[src/rtl/sevenseg_scan_ctrl.sv]
// sevenseg_scan_ctrl: eight-digit common-anode seven-segment scan controller with
// per-slot blanking, 16-step brightness and once-per-frame shadow capture.
`default_nettype none

module sevenseg_scan_ctrl #(
  parameter int SCAN_DIV     = 12500,
  parameter int BLANK_CYCLES = 64
) (
  input  logic        clk,
  input  logic        rst_n,
  input  logic [31:0] display_control,
  input  logic [63:0] sevenseg_data,
  output logic [7:0]  seg_n,
  output logic [7:0]  an_n,
  output logic        frame_strobe,
  output logic [2:0]  active_digit
);

  localparam int CW = $clog2(SCAN_DIV + 1);
  localparam int STEP = (SCAN_DIV - BLANK_CYCLES) >> 4;
  localparam logic [CW-1:0] LAST_W  = CW'(SCAN_DIV - 1);
  localparam logic [CW-1:0] BLANK_W = CW'(BLANK_CYCLES);
  localparam logic [CW-1:0] STEP_W  = CW'(STEP);

  typedef enum logic [1:0] {
    IDLE  = 2'd0,
    BLANK = 2'd1,
    ON    = 2'd2,
    OFF   = 2'd3
  } state_t;

  state_t        state, state_nxt;
  logic [CW-1:0] cnt, cnt_nxt;
  logic [2:0]    digit, digit_nxt;
  logic          load;
  logic          enable;
  logic [63:0]   sh_seg, sh_seg_nxt;
  logic [3:0]    sh_bright, bright_nxt;
  logic [7:0]    sh_mask, mask_nxt;
  logic [CW-1:0] lit_end;
  logic [7:0]    an_nxt, seg_nxt;
  logic          unused_ctrl;

  assign enable      = display_control[0];
  assign unused_ctrl = ^{display_control[31:16], display_control[3:1]};

  // Outputs are registered from next-cycle values so each output cycle matches
  // the counter/state that the same cycle holds.
  always_comb begin
    cnt_nxt   = '0;
    digit_nxt = '0;
    load      = 1'b0;
    if (enable) begin
      if (state == IDLE) begin
        load = 1'b1;
      end else if (cnt == LAST_W) begin
        digit_nxt = digit + 3'd1;
        load      = (digit == 3'd7);
      end else begin
        cnt_nxt   = cnt + CW'(1);
        digit_nxt = digit;
      end
    end

    sh_seg_nxt = load ? sevenseg_data         : sh_seg;
    bright_nxt = load ? display_control[7:4]  : sh_bright;
    mask_nxt   = load ? display_control[15:8] : sh_mask;

    lit_end = BLANK_W + STEP_W * CW'({1'b0, bright_nxt} + 5'd1);

    if (!enable)                state_nxt = IDLE;
    else if (cnt_nxt < BLANK_W) state_nxt = BLANK;
    else if (cnt_nxt < lit_end) state_nxt = ON;
    else                        state_nxt = OFF;

    an_nxt  = 8'hFF;
    seg_nxt = 8'hFF;
    if (state_nxt == ON) begin
      an_nxt[digit_nxt] = ~mask_nxt[digit_nxt];
      seg_nxt           = ~sh_seg_nxt[{digit_nxt, 3'b000} +: 8];
    end
  end

  always_ff @(posedge clk or negedge rst_n) begin
    if (!rst_n) begin
      state        <= IDLE;
      cnt          <= '0;
      digit        <= '0;
      sh_seg       <= '0;
      sh_bright    <= '0;
      sh_mask      <= '0;
      an_n         <= 8'hFF;
      seg_n        <= 8'hFF;
      frame_strobe <= 1'b0;
      active_digit <= '0;
    end else begin
      state        <= state_nxt;
      cnt          <= cnt_nxt;
      digit        <= digit_nxt;
      sh_seg       <= sh_seg_nxt;
      sh_bright    <= bright_nxt;
      sh_mask      <= mask_nxt;
      an_n         <= an_nxt;
      seg_n        <= seg_nxt;
      frame_strobe <= load;
      active_digit <= digit_nxt;
    end
  end

endmodule

`default_nettype wire

[config.mk]
export PLATFORM = ihp-sg13g2
export DESIGN_NAME = sevenseg_scan_ctrl
export DESIGN_NICKNAME = d
export VERILOG_FILES = /design/src/rtl/sevenseg_scan_ctrl.sv
export SDC_FILE = /design/constraint.sdc
export NUM_CORES = 1
export LEC_CHECK = 0
export ABC_CLOCK_PERIOD_IN_PS = 2600
export BUFFER_PORTS_ARGS = -buffer_cell sg13g2_buf_2
export CAP_MARGIN = 20
export CORE_MARGIN = 20
export CORE_UTILIZATION = 27
export CTS_CLUSTER_DIAMETER = 40
export DETAILED_ROUTE_END_ITERATION = 12
export HOLD_SLACK_MARGIN = 0.1
export PLACE_DENSITY = 0.53
export SYNTH_ARGS = -nofsm -noshare
export SYNTH_HDL_FRONTEND = slang
export SYNTH_SLANG_ARGS = --single-unit
[constraint.sdc]
create_clock -name clk -period 2.6 [get_ports clk]
set_input_delay 0.26 -clock clk [delete_from_list [all_inputs] [get_ports clk]]
set_output_delay 0.26 -clock clk [all_outputs]
set_load 0.02 [all_outputs]
======== After elaboration in Yosys (flattened, before gate mapping) ========
Cells that the tools add are included.
W data, S select, Z words.
storage, ports and cells
  word-level logic and storage cells ...... 49
  register bits ........................... 112
  output and inout port bits .............. 20
  bits in latches ......................... 0
  memory bits (writable) .................. 0
  memories kept ........................... 0
  ROM bits ................................ 0
operators by class
  reductions and logical operators ........ 2
  $mul .................................... 1
  div/mod/pow operators ................... 0
  bitwise operators ....................... 4
  add/sub/neg operators ................... 4
  shift operators ......................... 1
  eq/ne operators ......................... 3
  muxes and demuxes ....................... 21
  magnitude comparators ................... 4
operators with widths
  operator                 count
  $mux W64                 1
  $shiftx A64 B7 Y8        1
  $mux W14                 3
  $mux W8                  3
  $not A8 Y8               2
  $add A14 B1 Y14 const B  1
  $add A7 B14 Y14 const A  1
  $eq A14 B14 Y1 const B   1
  $lt A14 B14 Y1           1
  $lt A14 B7 Y1 const B    1
  $mul A10 B5 Y14 const A  1
  $mux W3                  3
  $or A8 B8 Y8             1
  $mux W1                  6
  $add A4 B1 Y5 const B    1
  $lt A3 B4 Y1 const B     1
  $mux W2                  2
  $mux W4                  1
  $add A3 B1 Y3 const B    1
  $bmux W1 S3              1
  $demux W1 S3             1
  $eq A3 B3 Y1 const B     1
  $ge A3 B1 Y1 const B     1
  $eq A2 B2 Y1 const B     1
  3 further kinds          3

======== Longest topological paths before layout ========
Gate-level depths: netlist of the first run.
  depth in word-level cells ............... 14
  mapped depth ............................ 16

======== Least setup slack after synthesis of the first run ========
Ideal clock, no wire load.
  kind .................................... reg2reg
  start point ............................. reg digit[1]
  end point ............................... reg an_n[1]
  required time ........................... 2480 ps
  path buffers ............................ 5
  stages on the path, launching flop included .. 16
  arrival time ............................ 1922 ps
  library setup time ...................... 120 ps
  slack ................................... 558 ps
  cell sequence ........................... dfrbpq_1 buf_8 and3_1 buf_2 and2_1 nand3_1 a221oi_1 buf_4 buf_8 a21oi_1 mux2_1 nand4_1 a221oi_1 or3_1 buf_8 and4_1
on the way
  longest elaborated chain between the ends .. 14
RTL lines
  element                   RTL line  source
  start: declaration        34        logic [2:0] digit, digit_nxt;
  start signal: assignment  99        digit <= digit_nxt;
  $eq A3 B3 Y1              58        load = (digit == 3'd7);
  $mux W1                   56        end else if (cnt == LAST_W) begin
  $mux W1                   54        if (state == IDLE) begin
  $mux W1                   53        if (enable) begin
  $mux W4                   66        bright_nxt = load ? display_control[7:4] : sh_bright;
  $add A4 B1 Y5             69        lit_end = BLANK_W + STEP_W * CW'({1'b0, bright_nxt} + 5'd1);
  $mul A10 B5 Y14           69
  $add A7 B14 Y14           69
  $lt A14 B14 Y1            73        else if (cnt_nxt < lit_end) state_nxt = ON;
  $mux W1                   73
  $mux W2                   72        else if (cnt_nxt < BLANK_W) state_nxt = BLANK;
  $mux W2                   71        if (!enable) state_nxt = IDLE;
  $eq A2 B2 Y1              78        if (state_nxt == ON) begin
  $mux W8 *                 78
  end signal: assignment    103       an_n <= an_nxt;
  end: declaration          14        output logic [7:0] an_n,
Mark *: on every way between the ends. The rest lies on a longest branch, timed or not. The select of a mux whose other input is x is not followed.

======== Worst setup path in the final report of the first run ========
  start point ............................. reg digit[0]
  end point ............................... reg an_n[7]
The elaborated chain is that of the path after synthesis.

==> results of run 1 <==
## through the flow
| stage | power, uW | setup WS (ps) | hold WS, ps | std cells |
|---|---|---|---|---|
| after global routing | 4490 | 12.4 | 107 | 724 |
| after floorplan | 2810 | 558 | 298 | 572 |
| after CTS | 4360 | 103 | 132 | 719 |
| after detailed placement | 2940 | 112 | 310 | 702 |
| final | 4340 | 251 | 162 | 724 |
| after global placement | 2950 | 98.4 | 309 | 702 |
## state kept, by name, indices dropped and copies added (netlist names)
signal	cells
seg_n	8
frame_strobe	1
sh_mask	8
digit	3
state	2
sh_bright	4
an_n	8
cnt	14
sh_seg	64
## cell usage in the layout, fill, tap and decap left out, types with 20 or more instances in the layout
cell      count
nand4_1      20
o21ai_1      25
inv_1        39
mux2_1       80
buf_1        68
buf_2       110
nor2_1       25
dfrbpq_1    112
nand3_1      31
nand2_1      37
## where the power goes
part / internal (uW) / total [uW] / switching (uW)
sequential: 2510 / 2540 / 29.8
clock: 922 / 1410 / 490
combinational: 195 / 381 / 186
total: 3630 / 4340 / 705
## synth_stat cells (all sizes together), types with 9 or more instances
library cell	n	area [um^2]
nand3	31	281
and3	13	165
nand2	37	269
and2	13	120
and4	10	145
nor2	27	203
a22oi	18	195
dfrbpq	112	5490
a21oi	20	198
nand2b	12	109
or2	10	90.7
mux2	80	1450
nor3	16	152
a221oi	10	145
buf	43	524
inv	40	223
xnor2	9	131
nand4	20	218
o21ai	25	227
## repair_timing
action,in CTS,in global routing
setup buffers,0,5
resized for setup,0,3
endpoints found under the setup margin,0,15
## logic make-up after synthesis
group                     after synthesis
AOI/OAI and AO/OA                      79
and+or+nand+nor                       201
muxes                                  83
DFF                                   112
buffers and inverters                  83
xor gates and xnor gates               14
## routing by layer
metal   wire, um  track usage (%)
Metal3     11500             9.70
Metal2     11900             12.8
Metal5         0                0
Metal4       366           0.0377
## area by class of cell
type | count | area share (%)
Sequential cell | 112 | 43.9
Multi-Input combinational cell | 377 | 36.3
Clock buffer | 17 | 6.00
Inverter | 40 | 1.79
Timing Repair Buffer | 178 | 11.9
## worst max path at each step
stage	from	endpoint	slack (ps)	cells after the start
final	digit[0]$_DFF_PN0_	an_n[7]$_DFF_PN1_	250	13
after global routing	digit[0]$_DFF_PN0_	an_n[5]$_DFF_PN1_	10	13
after CTS	digit[0]$_DFF_PN0_	seg_n[2]$_DFF_PN1_	100	12
after detailed placement	digit[2]$_DFF_PN0_	seg_n[1]$_DFF_PN1_	110	12
after global placement	digit[2]$_DFF_PN0_	seg_n[1]$_DFF_PN1_	100	12
after floorplan	digit[1]$_DFF_PN0_	an_n[1]$_DFF_PN1_	560	15
## worst reg2reg max path: stages, from the launching register on
cell and delay [ps]:
dfrbpq_1 240, and3_2 210, and2_1 150, nand3_1 170
a221oi_1 220, buf_1 120, buf_1 150, a21oi_1 110
mux2_1 150, nand4_1 110, a221oi_1 110, buf_2 120
or3_1 180, and4_1 170
==> results_dict.tcl, run 1 <==
set metrics [dict create \
    ir_drop_mv 4.59 \
    grt_pass1_wl_um 35800 \
    synth_mux_area_share_pct 14.5 \
    ant_nets 0 \
    cp.buffers_inverters 3 \
    violations "max-fanout violations" \
    status "complete, but fails checks" \
    hp-start "sevenseg_data[36]" \
    fp.dieW_um 240 \
    stdcell_area_um2 12500 \
    timing.final.crit_period_ps 2350 \
    syn_nets 670 \
    yosysUniqueCellTypes 36 \
    worst-r2r-setup-slack_ps 250 \
    synth_comb_area_leader "simple AND/OR/NAND/NOR gates" \
    hold_viol 0 \
    grt.total_usage_pct 5.56 \
    drt-initial-drc-count 158 \
    finalMaxSlewViolations 0 \
    io_buffers 98 \
    dieArea_um2 57500 \
    yosys_warnings 1 \
    tightest_slew_ps 317 \
    ys.flop_type "dfrbpq_1" \
    final-setup-viol-count 0 \
    chipHeight_um 240 \
    period_share_pct 90.4 \
    cap_violations 0 \
    syn_to_final_growth_pct 15.9 \
    dr_total_vias 4594 \
    finalWeightedCongestion 0.517 \
    dpl.hpwl_um 19200 \
    tns_ps 0 \
    place_area_um2 11700 \
    cts.reportedPaths.clkPinSlew_ps 30 \
    worstReg2RegEnd "an_n[7]$_DFF_PN1_" \
    grt_setup_unrepaired "false" \
    path_cells "and3_2 -> and2_1 -> nand3_1 -> a221oi_1 -> buf_1 -> buf_1 -> a21oi_1 -> mux2_1 -> nand4_1 -> a221oi_1 -> buf_2 -> or3_1 -> and4_1" \
    register_area_um2 5490 \
    hold_buffers 0 \
    leakage_uw 1.74 \
    grt_pass1_vias 5059 \
    antenna_found_initial 0 \
    netlist_area_um2 10800 \
    cp.required_ps 2790 \
    multi_input_area_um2 4540 \
    tritoncts "done" \
    fill_cells 2545 \
    firstDrtPassIters 4 \
    cts_max_level 4 \
    clock_latency_ps 310 \
    power_density_nw_per_um2 347 \
    cpPeakStageDelay_ps 240 \
    r2r_start "digit[0]$_DFF_PN0_" \
    core.rowCount 52 \
    core-area_um2 39200 \
    drv_fanout 1 \
    nNetsFinal 824 \
    synthSimpleGateAreaFrac_pct 17.9 \
    worstSetupEndpointType "flip-flop" \
    synth_area_per_cell_um2 18.8 \
    tap_cells 0 \
    cts_made_buffers 17 \
    hold_end "sh_seg[36]$_DFF_PN0_" \
    via_per_inst 6.35 \
    critPathMaxFanout 8 \
    ys_seq_area_share_pct 50.9 \
    cpLargestDelayFamily "simple AND/OR/NAND/NOR gates" \
    route.detailed.drc 0 \
    clock_skew_ps 10.1 \
    start_kind "flip-flop" \
    synth_compound_area_share_pct 7.81 \
    arrival_ps 2530 \
    criticalPathCategory "flip-flop to flip-flop" \
    routedWlPerCell_um 32.9 \
    io_pins 118 \
    clockRootBuffer "buf_8" \
    cts_buffer_depth 2 \
    drive_above_1_share_pct 19.2 \
    hp-class "primary input to flip-flop" \
    antenna_cells 0 \
    ys_seq_elements 112 \
    wirelength_um 23800 \
    cpMaxStageDelayCell "dfrbpq_1" \
    max_freq_mhz 426 \
    reg2reg_depth 13 \
    synth_cells 572 \
    final_util_pct 31.9 \
    start_util_pct 27.5 \
    synth_xor_area_share_pct 1.89 \
    relSlewSlack_pct 87.4 \
    clock-sinks 112 \
    overflow 0 \
    worstHoldPathCells 2 \
    grt_max_degree 17 \
]
Power figures use the tool's default switching activity.
==> inputs of run 2 (changes only) <==
--- a/config.mk
+++ b/config.mk
@@ -13,7 +13,9 @@
 export CTS_CLUSTER_DIAMETER = 40
 export DETAILED_ROUTE_END_ITERATION = 12
 export HOLD_SLACK_MARGIN = 0.1
+export MAX_ROUTING_LAYER = Metal4
 export PLACE_DENSITY = 0.53
+export REMOVE_ABC_BUFFERS = 1
 export SYNTH_ARGS = -nofsm -noshare
 export SYNTH_HDL_FRONTEND = slang
 export SYNTH_SLANG_ARGS = --single-unit
==> run 2 against run 1 <==
Net effect: maximum frequency fell by 2.0%; via count fell by 0.72%; routed wire length fell by 2.3%; critical path type unchanged; the run still ends with max-fanout violations unresolved; sequential power barely moved; first-iteration DRC count rose by 42%; final cell count rose by 0.28%; critical endpoint is now an_n[3]$_DFF_PN1_; sequential cell count did not move.
==> results_dict.tcl, run 2 (synthesis results as in run 1) <==
set metrics [dict create \
    status "complete, but fails checks" \
    violations "max-fanout violations" \
    relSlewSlack_pct 88.1 \
    core-area_um2 39200 \
    hp-start "sevenseg_data[9]" \
    ir_drop_mv 10.3 \
    leakage_uw 1.73 \
    hold_buffers 0 \
    start_kind "flip-flop" \
    syn_to_final_growth_pct 16.3 \
    grt_pass1_wl_um 35100 \
    dieArea_um2 57500 \
    grt.total_usage_pct 7.40 \
    clock-sinks 112 \
    clock_latency_ps 310 \
    worstReg2RegEnd "an_n[3]$_DFF_PN1_" \
    largest_registers "sh_seg x64, cnt x14" \
    fill_cells 2565 \
    critPathMaxFanout 6 \
    worstHoldPathCells 2 \
    criticalPathCategory "flip-flop to flip-flop" \
    hp-class "primary input to flip-flop" \
    timing.final.crit_period_ps 2400 \
    via_per_inst 6.28 \
    firstDrtPassIters 4 \
    finalWeightedCongestion 0.625 \
    io_buffers 98 \
    ant_nets 0 \
    register_area_um2 5490 \
    nNetsFinal 826 \
    grt_max_degree 17 \
    route.detailed.drc 0 \
    overflow 0 \
    grt_setup_unrepaired "false" \
    dpl.hpwl_um 18800 \
    routedWlPerCell_um 32.1 \
    r2r_start "digit[0]$_DFF_PN0_" \
    tightest_slew_ps 297 \
    hold_ws_ps 163 \
    largest_reg_flops 64 \
    worstSetupEndpointType "flip-flop" \
    io_pins 118 \
    finalMaxSlewViolations 0 \
    grt_pass1_vias 4984 \
    wirelength_um 23300 \
    cap_violations 0 \
    arrival_ps 2560 \
    totalPowerFinal_uw 4330 \
    tritoncts "done" \
    drt-initial-drc-count 224 \
    dr_total_vias 4561 \
    start_util_pct 27.5 \
    core.rowCount 52 \
    top_register "sh_seg" \
    cts_buffer_depth 2 \
    final-setup-viol-count 0 \
    drive_above_1_share_pct 19.1 \
    cts.reportedPaths.clkPinSlew_ps 30 \
    max_freq_mhz 417 \
    chipHeight_um 240 \
    pre_cts_slack_ps 139 \
    multi_input_area_um2 4540 \
    final_common_cell "dfrbpq_1" \
    period_share_pct 92.2 \
    drv_fanout 1 \
    final_cell_mix "dfrbpq_1, buf_2, mux2_1" \
    tap_cells 0 \
    reg2reg_depth 14 \
    antenna_cells 0 \
    cts_made_buffers 17 \
    power_density_nw_per_um2 345 \
    final_util_pct 32.0 \
    fp.dieW_um 240 \
    layout_setup_ws_ps 204 \
    hold_viol 0 \
    tns_ps 0 \
    clock_skew_ps 15.9 \
    worst-r2r-setup-slack_ps 200 \
    hold_end "sh_seg[9]$_DFF_PN0_" \
    cp.required_ps 2760 \
    clockRootBuffer "buf_8" \
    cts_max_level 4 \
    antenna_found_initial 0 \
]
run 2: cell types whose count changed in the layout (fill, tap and decap cells not counted), sizes merged:
cell  before  now
buf      195  197
run 2: worst max-delay path by stage:
stage	startpoint	endpoint
after detailed placement	digit[0]$_DFF_PN0_	seg_n[6]$_DFF_PN1_
after global placement	digit[0]$_DFF_PN0_	seg_n[6]$_DFF_PN1_
final	digit[0]$_DFF_PN0_	an_n[3]$_DFF_PN1_
after CTS	digit[0]$_DFF_PN0_	seg_n[3]$_DFF_PN1_
after floorplan	cnt[1]$_DFF_PN0_	seg_n[7]$_DFF_PN1_
after global routing	cnt[8]$_DFF_PN0_	an_n[3]$_DFF_PN1_
run 2: critical path, stage by stage, from the launching register on:
cell	delay [ps]
dfrbpq_1	230
and3_1	210
and2_1	170
nand3_1	180
a221oi_1	310
buf_2	200
buf_8	100
a21oi_1	60
mux2_1	150
nand4_1	100
a221oi_1	120
buf_2	130
nor3_2	40
buf_1	120
nor4_1	140
run 2: area by class of cell:
class                   count  area share (%)
flip-flops and latches    112            43.8
multi-input cells         377            36.2
repair buffers            180            12.2
clock buffers              17            5.98
inverters                  40            1.78
run 2: repair_timing:
item                       4_1_cts  5_1_grt
setup buffers                    0        4
resized for setup                0        1
setup endpoints to repair        0        7
run 2: layer usage:
layer | up-vias | wire length, um | GRT usage, %
Metal2 | 2089 | 12500 | 12.9
Metal5 | - | 0 | -
Metal1 | 2415 | - | -
Metal3 | 57 | 10600 | 8.85
Metal4 | 0 | 218 | 0.0528
run 2: stage by stage:
| step | instances | area, um^2 |
|---|---|---|
| floorplan | 529 | 10200 |
| detailed placement | 705 | 11700 |
| global route | 726 | 12500 |
| CTS | 722 | 12500 |
| global placement | 705 | 11700 |
| finish | 726 | 12500 |
run 2: where the power goes:
part | total, uW | internal (uW) | switching, uW
logic | 380 | 198 | 181
registers | 2550 | 2510 | 30.4
clock network | 1400 | 922 | 478
total | 4330 | 3630 | 690
==> inputs of run 3 (changes only) <==
--- a/config.mk
+++ b/config.mk
@@ -5,16 +5,17 @@
 export SDC_FILE = /design/constraint.sdc
 export NUM_CORES = 1
 export LEC_CHECK = 0
+export ABC_AREA = 1
 export ABC_CLOCK_PERIOD_IN_PS = 2600
 export BUFFER_PORTS_ARGS = -buffer_cell sg13g2_buf_2
 export CAP_MARGIN = 20
 export CORE_MARGIN = 20
-export CORE_UTILIZATION = 27
+export CORE_UTILIZATION = 45
 export CTS_CLUSTER_DIAMETER = 40
 export DETAILED_ROUTE_END_ITERATION = 12
 export HOLD_SLACK_MARGIN = 0.1
 export MAX_ROUTING_LAYER = Metal4
-export PLACE_DENSITY = 0.53
+export PLACE_DENSITY = 0.77
 export REMOVE_ABC_BUFFERS = 1
 export SYNTH_ARGS = -nofsm -noshare
 export SYNTH_HDL_FRONTEND = slang
==> run 3 against run 2 <==
Net effect: worst setup slack got worse by 33 ps; via count fell by 13%; routed wire length fell by 18%; first-iteration DRC count fell by 12%; clock-buffer cell count did not move; the flow still finishes with violations (max-fanout violations); clock skew fell by 4.0 ps.
==> results_dict.tcl, run 3 <==
set metrics [dict create \
    largest_registers "sh_seg x64, cnt x14" \
    arrival_ps 2610 \
    syn_to_final_growth_pct 20.8 \
    synth.top_cells.by_count "dfrbpq_1, mux2_1, inv_1" \
    yosys.cell_count.top_type "dfrbpq_1" \
    cpPeakStageDelay_ps 200 \
    dr_wl_metal3_um 8220 \
    p_int_uw 3630 \
    drt-metal2-wl_um 10700 \
    grt_pass1_wl_um 29000 \
    hold_buffers 0 \
    cp.required_ps 2780 \
    power_frac_seq_pct 59.2 \
    synth_top_cell_by_area "dfrbpq_1" \
    tritoncts "done" \
    netlist_area_um2 9700 \
    hold_viol 0 \
    yosysUniqueCellTypes 33 \
    leakage_uw 0.667 \
    clockRootBuffer "buf_8" \
    synthTopCellsByArea "dfrbpq_1, mux2_1, mux2_2" \
    route.detailed.drc 0 \
    final_common_cell "dfrbpq_1" \
    combPwrFrac_pct 8.5 \
    final_cell_mix "dfrbpq_1, buf_2, buf_1" \
    ir_drop_mv 2.86 \
    critPathMaxFanout 8 \
    cts_made_buffers 17 \
    cts.reportedPaths.clkPinSlew_ps 30 \
    yosys_warnings 1 \
    cts_buffer_depth 2 \
    largest_reg_flops 64 \
    tap_cells 0 \
    dpl.hpwl_um 15000 \
    grt_pass1_vias 4209 \
    start_kind "flip-flop" \
    crit_path_frequent_cell "nand2_2" \
    period_share_pct 93.4 \
    finalMaxSlewViolations 0 \
    p_clk_share_pct 32.3 \
    cap_violations 0 \
    swShare_pct 15.6 \
    final-setup-viol-count 0 \
    synth_cells 481 \
    max_freq_mhz 412 \
    ys_seq_area_share_pct 56.6 \
    wirelength_um 19200 \
    synth_area_per_cell_um2 20.2 \
    overflow 0 \
    antenna_found_initial 0 \
    drive_above_1_share_pct 37.0 \
    grt.total_usage_pct 10.4 \
    via_per_inst 6.12 \
    ys_seq_elements 112 \
    dr_total_vias 3954 \
    cts_max_level 4 \
    top_register "sh_seg" \
    wl_metal4_um 306 \
    antenna_cells 0 \
    routedWlPerCell_um 29.7 \
    clock-sinks 112 \
    yosys.area.top_type_share_pct 56.6 \
    clock_skew_ps 11.9 \
    core-area_um2 21000 \
    hp-class "primary input to async pin" \
    finalWeightedCongestion 0.632 \
    worstSetupEndpointType "flip-flop" \
    start_util_pct 46.1 \
    drt-initial-drc-count 197 \
    status "complete, but fails checks" \
    io_pins 118 \
    p_switching_uw 673 \
    tightest_slew_ps 400 \
    place_area_um2 10800 \
    stdcell_area_um2 11700 \
    violations "max-fanout violations" \
    core.rowCount 38 \
    criticalPathCategory "flip-flop to flip-flop" \
    relSlewSlack_pct 84.1 \
    fp.dieW_um 187 \
    grt_max_degree 17 \
    drv_fanout 1 \
    nNetsFinal 746 \
    clock_latency_ps 300 \
    timing.final.crit_period_ps 2430 \
    dieArea_um2 34900 \
    io_buffers 98 \
    power_density_nw_per_um2 367 \
    ant_nets 0 \
    firstDrtPassIters 4 \
    hold_ws_ps 155 \
    ys.flop_type "dfrbpq_1" \
    cpMaxStageDelayCell "dfrbpq_2" \
    chipHeight_um 187 \
]
==> run 3: what timing repair did <==
item                                    in CTS  in global routing
endpoints found under the setup margin       0                 17
setup buffers                                0                 20
gates resized for setup                      0                 17
endpoints found under the hold margin        0                  0
==> run 3: worst max-delay path: cells and delay by family (launching register included) <==
kind	cells	cell delay [ps]
and+or+nand+nor	27	1690
buffers and inverters	4	340
DFF	1	200
AOI/OAI and AO/OA	1	80
==> run 3: final timing paths <==
| kind | from | end | slack, ps | depth (start not counted) |
|---|---|---|---|---|
| setup / recovery | cnt[11]$_DFF_PN0_ | an_n[0]$_DFF_PN1_ | 170 | 32 |
| hold / removal | rst_n | an_n[1]$_DFF_PN1_ | 160 | 1 |
| setup reg to reg | cnt[11]$_DFF_PN0_ | an_n[0]$_DFF_PN1_ | 170 | 32 |
| hold reg to reg | cnt[0]$_DFF_PN0_ | cnt[0]$_DFF_PN0_ | 290 | 1 |
| max in group asynchronous | rst_n | sh_seg[46]$_DFF_PN0_ | 1680 | 4 |
| min in group clk | sevenseg_data[62] | sh_seg[62]$_DFF_PN0_ | 180 | 2 |
==> run 3: layout make-up <==
type                    count  area (um^2)
multi-input cells         310         3810
inverters                  47          287
repair buffers            160         1380
fillers                  1107         9310
flip-flops and latches    112         5500
clock buffers              17          749
==> run 3: power by group through the flow <==
stage / clock, uW / combinational [uW] / sequential, uW
floorplan: 0 / 240 / 2550
global placement: 0 / 339 / 2560
detailed placement: 0 / 348 / 2560
CTS: 1400 / 354 / 2540
global route: 1450 / 402 / 2550
finish: 1390 / 367 / 2540
==> run 3: cell families after synthesis <==
kind of cell              Yosys count  share of synthesized area [%]
AOI/OAI and AO/OA                  56                           7.33
DFF                               112                           56.6
and+or+nand+nor                   180                           17.5
xor gates and xnor gates            2                          0.299
muxes                              72                           14.0
buffers and inverters              59                           4.36
==> run 3: per-layer routing <==
metal   track usage [%]  share of wire (%)
Metal2             19.5                 56
Metal3             11.3                 43
Metal5                -                  0
Metal4                0                1.6
==> run 3: stage by stage <==
| stage | setup TNS [ps] | total power [uW] | instances | setup slack (ps) | utilization [%] |
|---|---|---|---|---|---|
| 2_1_floorplan | -7160 | 2790 | 469 | -518 | - |
| 3_3_place_gp | 0 | 2900 | 609 | 208 | 51.2 |
| 3_5_place_dp | 0 | 2910 | 609 | 69.1 | 51.2 |
| 4_1_cts | 0 | 4300 | 626 | 27.2 | 54.8 |
| 5_1_grt | -166 | 4410 | 646 | -25.6 | 55.7 |
| 6_report | 0 | 4300 | 646 | 171 | 55.7 |
